===== config.mk =====
export PLATFORM = asap7
export DESIGN_NAME = lif_neuron
export DESIGN_NICKNAME = d
export VERILOG_FILES = /design/src/rtl/lif_neuron.sv
export SDC_FILE = /design/constraint.sdc
export NUM_CORES = 1
export LEC_CHECK = 0
export BUFFER_PORTS_ARGS = -buffer_cell BUFx3_ASAP7_75t_R
export CELL_PAD_IN_SITES_DETAIL_PLACEMENT = 0
export CELL_PAD_IN_SITES_GLOBAL_PLACEMENT = 1
export CORE_ASPECT_RATIO = 1.2
export CORE_UTILIZATION = 30
export CORNER = BC
export CTS_CLUSTER_SIZE = 14
export DETAILED_ROUTE_END_ITERATION = 8
export PLACE_DENSITY = 0.63
export SYNTH_ARGS = -nofsm -noshare
export SYNTH_HDL_FRONTEND = slang
export SYNTH_SLANG_ARGS = --single-unit

===== constraint.sdc =====
# times in ps, capacitances in fF
create_clock -name clk_i -period 830 [get_ports clk_i]
set_input_delay 41.5 -clock clk_i [delete_from_list [all_inputs] [get_ports clk_i]]
set_output_delay 41.5 -clock clk_i [all_outputs]
set_load 1 [all_outputs]

===== src/rtl/lif_neuron.sv =====
// Leaky integrate-and-fire neuron: NUM_SYN weighted synapses, shift leak,
// saturating non-negative potential, selectable post-spike reset, refractory.
module lif_neuron #(
  parameter int NUM_SYN       = 4,
  parameter int WEIGHT_W      = 8,
  parameter int POT_W         = 16,
  parameter int THRESHOLD     = 10,
  parameter int LEAK_SHIFT    = 3,
  parameter int REFRACT_TICKS = 2,
  parameter int RESET_MODE    = 0,
  parameter int INIT_WEIGHT   = 1,
  localparam int AW           = (NUM_SYN > 1) ? $clog2(NUM_SYN) : 1
) (
  input  logic                clk_i,
  input  logic                rst_i,
  input  logic                tick_i,
  input  logic [NUM_SYN-1:0]  axon_i,
  input  logic                wr_en_i,
  input  logic [AW-1:0]       wr_addr_i,
  input  logic [WEIGHT_W-1:0] wr_data_i,
  output logic                spike_o,
  output logic [POT_W-1:0]    potential_o,
  output logic                refract_o
);
  localparam int SUM_W = WEIGHT_W + $clog2(NUM_SYN) + 1;
  localparam int EXT_W = ((POT_W > SUM_W) ? POT_W : SUM_W) + 2;
  localparam int CNT_W = (REFRACT_TICKS > 0) ? $clog2(REFRACT_TICKS + 1) : 1;
  localparam logic [POT_W-1:0]           POT_MAX  = {1'b0, {(POT_W-1){1'b1}}};
  localparam logic [POT_W-1:0]           THR      = POT_W'(THRESHOLD);
  localparam logic signed [WEIGHT_W-1:0] W_INIT   = WEIGHT_W'(INIT_WEIGHT);
  localparam logic [CNT_W-1:0]           CNT_INIT = CNT_W'(REFRACT_TICKS);

  typedef enum logic {INTEGRATE, REFRACTORY} state_t;

  logic signed [WEIGHT_W-1:0] weight [NUM_SYN];
  state_t                     state, state_d;
  logic [POT_W-1:0]           pot, pot_d, leaked, clamped;
  logic [CNT_W-1:0]           cnt, cnt_d;
  logic                       spike, spike_d;
  logic signed [SUM_W-1:0]    sum;
  logic signed [EXT_W-1:0]    n_raw;

  // Addresses at or above NUM_SYN match no entry, so those writes drop out.
  always_ff @(posedge clk_i) begin
    if (rst_i) begin
      for (int k = 0; k < NUM_SYN; k++) weight[k] <= W_INIT;
    end else begin
      for (int k = 0; k < NUM_SYN; k++)
        if (wr_en_i && wr_addr_i == AW'(k)) weight[k] <= wr_data_i;
    end
  end

  always_comb begin
    sum = '0;
    for (int k = 0; k < NUM_SYN; k++)
      if (axon_i[k]) sum = sum + {{(SUM_W-WEIGHT_W){weight[k][WEIGHT_W-1]}}, weight[k]};
  end

  assign leaked = (LEAK_SHIFT == 0) ? pot : pot - (pot >> LEAK_SHIFT);
  assign n_raw  = $signed({{(EXT_W-POT_W){1'b0}}, leaked})
                + $signed({{(EXT_W-SUM_W){sum[SUM_W-1]}}, sum});

  always_comb begin
    if (n_raw[EXT_W-1])
      clamped = '0;
    else if (n_raw > $signed({{(EXT_W-POT_W){1'b0}}, POT_MAX}))
      clamped = POT_MAX;
    else
      clamped = n_raw[POT_W-1:0];
  end

  always_comb begin
    state_d = state;
    pot_d   = pot;
    cnt_d   = cnt;
    spike_d = 1'b0;
    if (tick_i) begin
      case (state)
        INTEGRATE: begin
          if (clamped >= THR) begin
            spike_d = 1'b1;
            pot_d   = (RESET_MODE == 1) ? clamped - THR : '0;
            if (REFRACT_TICKS > 0) begin
              cnt_d   = CNT_INIT;
              state_d = REFRACTORY;
            end
          end else begin
            pot_d = clamped;
          end
        end
        REFRACTORY: begin
          // Potential frozen; leave once the count has run down to zero.
          cnt_d = cnt - 1'b1;
          if (cnt <= CNT_W'(1)) state_d = INTEGRATE;
        end
        default: state_d = INTEGRATE;
      endcase
    end
  end

  always_ff @(posedge clk_i) begin
    if (rst_i) begin
      state <= INTEGRATE;
      pot   <= '0;
      cnt   <= '0;
      spike <= 1'b0;
    end else begin
      state <= state_d;
      pot   <= pot_d;
      cnt   <= cnt_d;
      spike <= spike_d;
    end
  end

  assign spike_o     = spike;
  assign potential_o = pot;
  assign refract_o   = (state == REFRACTORY);
endmodule


[After elaboration in Yosys (flattened, before gate mapping)]
Memories as Yosys holds them, arrays and structs flattened.
Cells that the tools add are included.
W data, S select, Z words.
Cells by class
  muxes and demuxes: 30
  add/subtract/negate cells: 6
  $lt $le $gt $ge: 3
  reduce and logical (&&, ||, !) cells: 8
  bitwise gates (word level): 6
  eq/ne operators: 4
Operators by type and width (count)
  $mux W16: 3
  $mux W11: 4
  $add A11 B11 Y11: 3
  $mux W8: 4
  $add A17 B11 Y18: 1
  $gt A18 B16 Y1 const B: 1
  $ge A16 B4 Y1 const B: 1
  $mux W1: 16
  $sub A16 B13 Y16: 1
  $eq A2 B2 Y1 const B: 2
  $logic_and A1 B1 Y1: 4
  $or A1 B1 Y1: 4
  $pmux W2 S2: 1
  $reduce_and A2 Y1: 2
  $reduce_or A3 Y1: 1
  $eq A2 B1 Y1 const B: 1
  $le A2 B1 Y1 const B: 1
  $logic_not A2 Y1: 1
  $mux W2: 1
  $ne A2 B2 Y1 const B: 1
  $not A1 Y1: 2
  $pmux W1 S2: 1
  $sub A2 B1 Y2 const B: 1
Word-level totals
  flip-flop bits (word level): 20
  RAM bits: 32
  word-level logic and storage cells: 62
  memories: 1
Memory list
  weight: depth 4, width 8, rd ports 4, clocked after memory_dff 0, write ports 4, RTL line 35  | logic signed [WEIGHT_W-1:0] weight [NUM_SYN];

[Logic depth before layout (Yosys ltp)]
Gate-level depths: netlist (run 1).
  word-level depth: 14
  depth in mapped cells: 28
  gate-level depth less buffers: 26

[Least setup slack after synthesis (run 1)]
OpenSTA, ideal clock, no wires.
  path type: input port to flip-flop
  from: in axon_i[0]
  to: reg cnt[0]
  arrival: 610.2 ps
  path slack: 204.6 ps
  buffers on the path: 3
  stages: 27
  cells stage by stage: BUFx2 -> BUFx2 -> BUFx2 -> OA211x2 -> NOR2x1 -> OR2x2 -> FAx1 -> FAx1 -> FAx1 -> NAND2x1 -> AOI221x1 -> OR4x1 -> MAJx2 -> INVx1 -> MAJx2 -> MAJx2 -> FAx1 -> INVx1 -> AO21x1 -> OR3x1 -> OR4x1 -> OA21x2 -> XOR2x2 -> OA31x2 -> OR2x2 -> AND3x1 -> OA211x2
On the way
  word-level cells in the longest chain between the ends: 14
Ends and longest elaborated chain
  start: declaration: RTL line 17  | input logic [NUM_SYN-1:0] axon_i,
  $mux W11 (*): RTL line 56  | if (axon_i[k]) sum = sum + {{(SUM_W-WEIGHT_W){weight[k][WEIGHT_W-1]}}, weight[k]};
  $add A11 B11 Y11: RTL line 56
  $mux W11 (*): RTL line 56
  $add A11 B11 Y11: RTL line 56
  $mux W11 (*): RTL line 56
  $add A11 B11 Y11: RTL line 56
  $mux W11 (*): RTL line 56
  $add A17 B11 Y18 (*): RTL line 61  | + $signed({{(EXT_W-SUM_W){sum[SUM_W-1]}}, sum});
  $gt A18 B16 Y1: RTL line 66  | else if (n_raw > $signed({{(EXT_W-POT_W){1'b0}}, POT_MAX}))
  $mux W16: RTL line 66
  $mux W16 (*): RTL line 64  | if (n_raw[EXT_W-1])
  $ge A16 B4 Y1 (*): RTL line 80  | if (clamped >= THR) begin
  $ne A2 B2 Y1 (no line) (*)
  $reduce_and A2 Y1 (no line) (*)
  end signal: assignment: RTL line 110  | cnt <= cnt_d;
  end: declaration: RTL line 38  | logic [CNT_W-1:0] cnt, cnt_d;
Mark *: on every way between the ends. The rest lies on a longest branch, timed or not.
A chain may end at the register's enable or synchronous reset.

==> results of run 1 <==
==> through the flow <==
stage               util, %  area, um2
detailed placement     31.7       63.3
finish                 32.1       64.0
global route           32.1       64.0
global placement       31.7       63.3
CTS                    32.1       64.0
floorplan                 -       61.3
==> critical path, delay by kind of cell (launching register included) <==
| kind | cells | cell delay (ps) |
|---|---|---|
| AOI/OAI and AO/OA | 8 | 163 |
| xor gates and xnor gates | 1 | 26 |
| adders and majority gates | 7 | 174 |
| buffers and inverters | 3 | 28 |
| DFF | 1 | 71 |
| and+or+nand+nor | 7 | 171 |
==> kinds of logic (layout without fill, tap and decap cells) <==
family,after synthesis,in the layout
AO/OA/AOI/OAI,166,166
adder cells (fa/ha/maj),22,22
XOR/XNOR,14,14
other,1,12
AND/OR/NAND/NOR,173,173
flip-flops,40,40
buffers and inverters,105,95
==> report_power, final <==
| part | internal, mW | switching (mW) | total (mW) |
|---|---|---|---|
| registers | 0.0794 | 0.00663 | 0.0861 |
| clock network | 0.0164 | 0.0280 | 0.0445 |
| logic | 0.0464 | 0.0505 | 0.0970 |
| total | 0.142 | 0.0852 | 0.228 |
==> sequential cells by signal, summed over array words and instances, names as in the netlist <==
| register | count |
|---|---|
| refract_o | 1 |
| cnt | 2 |
| potential_o | 4 |
| weight | 32 |
| spike_o | 1 |
==> cell usage in the layout (no fill, tap or decap), types with 12 or more instances in the layout <==
master     n
NAND2x1   24
AO21x1    47
AND2x2    22
OR2x2     13
OA21x2    36
BUFx3     23
OAI21x1   15
OR4x1     13
OR3x1     23
FAx1      13
NOR2x1    17
INVx1     62
TIELOx1   12
DFFHQNx1  40
AND3x1    40
==> worst min path at each step <==
stage / start / endpoint / slack, ps / depth (start not counted)
2_1_floorplan: cnt[1] / cnt[1] / 43 / 1
3_3_place_gp: cnt[1] / cnt[1] / 45 / 1
3_5_place_dp: cnt[1] / cnt[1] / 46 / 1
4_1_cts: wr_data_i[6] / weight[1][6] / 10 / 2
5_1_grt: wr_data_i[5] / weight[0][5] / 10 / 2
6_report: wr_data_i[6] / weight[1][6] / 11 / 2
==> routing by layer <==
layer	GRT usage, %	vias up
M7	0	-
M6	0	0
M5	1.48	2
M4	1.49	33
M3	12.5	200
M2	12.7	2513
M1	-	1798
==> cell type report <==
cell class,count,area [um2]
Clock buffer,5,0.510
Clock inverter,3,0.219
Fill cell,963,135
Inverter,64,2.83
Multi-Input combinational cell,375,42.9
Sequential cell,40,11.7
Tap cell,114,3.32
Tie cell,12,0.525
Timing Repair Buffer,23,2.01
==> impl_metrics.tcl, run 1 <==
set metrics [dict create \
    clockBufferDepth 2 \
    synth_area_leaders "DFFHQNx1, AO21x1, OA21x2" \
    status "finished clean" \
    synth_xor_area_share_pct 3.69 \
    min_period_over_period_pct 77.8 \
    drc 0 \
    ys_ff_latch 40 \
    syn_area_um2 60.8 \
    crit_path_end_kind "flip-flop" \
    clkSinkCount 40 \
    grt_pass1_wl_mm 1.99 \
    synth_common_cells "INVx1, AO21x1, AND3x1, DFFHQNx1, OA21x2" \
    synthArstFlopShare_pct 0 \
    power_density_mw_per_mm2 3550 \
    pre_cts_slack_ps 164 \
    drive_gt1_share_pct 31.8 \
    hold_viol 0 \
    die_h_um 17.6 \
    slew_headroom_pct 46.6 \
    dp.cells 628 \
    dp_hpwl_um 986 \
    worstRegToRegCells 26 \
    cts_resized 0 \
    routedWlPerCell_um 1.98 \
    cts_inserted_buffers 5 \
    critPathArrivalTime_ps 683 \
    fin_cells 636 \
    finalMaxSlewViolations 0 \
    clk_pin_slew_ps 21 \
    yosys.cell_types.count 44 \
    synth_fa_ha_area_share_pct 6.31 \
    min_period_ps 646 \
    routedLengthm2_um 476 \
    synth_largest_area_cell "DFFHQNx1" \
    rr_endpoint "cnt[0]" \
    chipWidth_um 15.0 \
    cts_root_buf "BUFx4" \
    synthSimpleGateAreaFrac_pct 26.7 \
    vias_per_cell 7.15 \
    vdd_drop_max_mv 1.03 \
    postSynthCellCount 521 \
    finalWorstSetupSlack_ps 184 \
    core_um2 199 \
    grt_pass1_vias 4117 \
    criticalPathCategory "reg -> reg" \
    r2r_start "weight[0][1]" \
    die-area_um2 264 \
    n_antenna_cell 0 \
    max_slew.worst_pin.slew_ps 171 \
    synth_seq_area_share_pct 19.2 \
    dr_wl_m3_um 664 \
    row_count 57 \
    crit_path_start_kind "flip-flop" \
    crit_required_ps 867 \
    cts_max_level 2 \
    leakage_nw 41.7 \
    grt_overflow 0 \
    yosysWarnings 1 \
    synth_most_common_cell "INVx1" \
    timing.clock.skew_ps 2.95 \
    setup-violations-final 0 \
    grt_usage_pct 5.83 \
    synth_comb_area_leader "compound AO/OA/AOI/OAI gates" \
    critical_path.endpoint "cnt[0]" \
    synth_compound_area_share_pct 33.9 \
    cpMaxStageDelayCell "DFFHQNx1" \
    grt_start_max_net_pins 32 \
    setup_tns_ps 0 \
    drt.antenna.violating_nets 0 \
    vias 4546 \
    fmax_ghz 1.55 \
    first_pass_iters 4 \
    cts_tree "done" \
    avgSynthCellArea_um2 0.117 \
    postCtsSetupRepairBufs 0 \
    clk_latency_ps 45 \
    max_stage_delay_ps 71 \
    gp_congestion 0.543 \
    nNetsFinal 552 \
    cp_max_fo 13 \
    synth_top_area_share_pct 19.2 \
    whs_ps 10.8 \
    initial_core_util_pct 30.5 \
    grt_setup_unrepaired "no" \
    hp-class "in -> reg" \
    ctsHoldBuffers 0 \
    r2r_slack_ps 184 \
    synthFlopType "DFFHQNx1" \
    power_uw 228 \
    drv_cap 0 \
    port_buffers 23 \
    wl_mm 1.26 \
    ios 36 \
    area_delta_synth_final_pct 5.33 \
    first_iter_violations 108 \
    dr_wl_m4_um 88 \
    path_common_cell "FAx1" \
    critPathLaunch "weight[0][1]" \
]
Power figures use the tool's default switching activity.
==> run 2, diff against run 1 <==
==> constraint.sdc (replaced) <==
# times in ps, capacitances in fF
create_clock -name clk_i -period 654 [get_ports clk_i]
set_input_delay 32.7 -clock clk_i [delete_from_list [all_inputs] [get_ports clk_i]]
set_output_delay 32.7 -clock clk_i [all_outputs]
set_load 1 [all_outputs]
==> run 2 against run 1 <==
Compared with the run above:
- hold slack got worse by 8.7 ps
- cell area increased by 2.0%
- total power increased by 38%
- die area unchanged
- non-clock buffer count increased by 10
- utilization increased by 0.64 points
- via count increased by 1.1%
- critical endpoint unchanged
==> impl_metrics.tcl, run 2 (synthesis gave the netlist of run 1 again) <==
set metrics [dict create \
    status "finished clean" \
    cts_max_level 2 \
    critical_path.endpoint "cnt[0]" \
    crit_path_end_kind "flip-flop" \
    ctsHoldBuffers 0 \
    chipWidth_um 15.0 \
    crit_required_ps 692 \
    slew_headroom_pct 44.4 \
    cts_resized 0 \
    drc 0 \
    grt_overflow 0 \
    min_period_over_period_pct 95.5 \
    drive_gt1_share_pct 33.1 \
    setup-violations-final 0 \
    finalMaxSlewViolations 0 \
    crit_path_start_kind "flip-flop" \
    area_delta_synth_final_pct 7.44 \
    r2r_slack_ps 29 \
    cts_tree "done" \
    hold_viol 0 \
    path_common_cell "FAx1" \
    clk_pin_slew_ps 21 \
    vias 4596 \
    hp-class "in -> reg" \
    multi_input_area_um2 42.9 \
    finalWorstSetupSlack_ps 29.2 \
    final_cell_mix "INVx1, AO21x1, AND3x1, DFFHQNx1, OA21x2" \
    ios 36 \
    max_stage_delay_ps 57 \
    grt_setup_unrepaired "no" \
    mostFrequentLayoutCell "INVx1" \
    cp_max_fo 8 \
    regMostFlops "weight" \
    port_buffers 23 \
    clockBufferDepth 2 \
    grt_use_m2_pct 13.1 \
    cp.depth 26 \
    postCtsSetupRepairBufs 0 \
    clk_latency_ps 45 \
    path_buf_inv 3 \
    critPathLaunch "weight[1][1]" \
    critPathArrivalTime_ps 663 \
    row_count 57 \
    power_density_mw_per_mm2 4810 \
    vdd_drop_max_mv 1.37 \
    cts_inserted_buffers 5 \
    core_um2 199 \
    nNetsFinal 562 \
    timing.clock.skew_ps 2.88 \
    nFillCells 939 \
    die_h_um 17.6 \
    gp_congestion 0.537 \
    first_iter_violations 126 \
    drt.antenna.violating_nets 0 \
    cp_top_family "simple AND/OR/NAND/NOR gates" \
    setup_tns_ps 0 \
    leakage_nw 43.1 \
    grt_pass1_vias 4313 \
    grt_usage_pct 6.02 \
    wl_mm 1.28 \
    vias_per_cell 7.11 \
    largest_reg_flops 32 \
    clkSinkCount 40 \
    rr_endpoint "cnt[0]" \
    criticalPathCategory "reg -> reg" \
    grt_most_used_layer "M3" \
    final_core_util_pct 32.7 \
    dp_hpwl_mm 1.01 \
    fmax_ghz 1.60 \
    m3_usage_pct 13.3 \
    grt_pass1_wl_mm 2.06 \
    min_period_ps 625 \
    n_antenna_cell 0 \
    cpMaxStageDelayCell "DFFHQNx1" \
    use_m4_pct 1.14 \
    worstRegToRegCells 26 \
    cts_root_buf "BUFx4" \
    first_pass_iters 4 \
    pre_cts_slack_ps 26.1 \
    max_slew.worst_pin.slew_ps 178 \
    regArea_um2 11.7 \
    drv_cap 0 \
    grt_start_max_net_pins 32 \
    die-area_um2 264 \
    routedWlPerCell_um 1.98 \
    r2r_start "weight[1][1]" \
    initial_core_util_pct 30.5 \
]
## run 2: cell count changes in the layout (fill, tap and decap cells not counted), sizes merged
cell  change
INV       -1
BUF      +11
## run 2: power breakdown
part	internal [mW]	switching [mW]	leakage (nW)
combinational	0.0602	0.0653	35.7
clock	0.0410	0.0392	0.984
sequential	0.101	0.00762	6.40
total	0.202	0.112	43.1
## run 2: through the flow
stage	cells	area, um2	hold WS [ps]	power [mW]
after detailed placement	638	64.2	44.7	0.238
after floorplan	532	61.3	36.3	0.224
final	646	65.3	2.02	0.314
after CTS	646	65.3	1.44	0.316
after global routing	646	65.3	0.570	0.325
after global placement	638	64.2	45.2	0.237
## run 2: area by class of cell
cell class              instances  area share [%]
clock inverters                 2           0.290
tie cells                      12           0.804
flip-flops and latches         40            17.9
multi-input cells             375            65.8
clock buffers                   6            1.45
well taps                     114            5.09
repair buffers                 33            4.42
inverters                      64            4.33
## run 2: metal layers
metal	wire length [um]	vias up
M1	-	1818
M2	500	2579
M3	671	170
M4	71	29
M5	35	0
M6	0	0
M7	0	-
## run 2: worst min path at each step
stage | to | slack [ps] | startpoint | cells past startpoint
3_5_place_dp | cnt[1] | 45 | cnt[1] | 1
6_report | weight[1][6] | 2 | wr_data_i[6] | 2
5_1_grt | weight[1][6] | 0.6 | wr_data_i[6] | 2
2_1_floorplan | weight[0][3] | 36 | wr_data_i[3] | 1
3_3_place_gp | cnt[1] | 45 | cnt[1] | 1
4_1_cts | weight[0][6] | 1 | wr_data_i[6] | 2
## run 2: worst reg2reg max path, delay by kind of cell, from the launching register on
kind / cells / stage delay, ps
flops: 1 / 57
xor+xnor: 1 / 26
fa+ha+maj: 7 / 174
buf+inv: 3 / 28
compound gates: 8 / 157
simple gates: 7 / 176
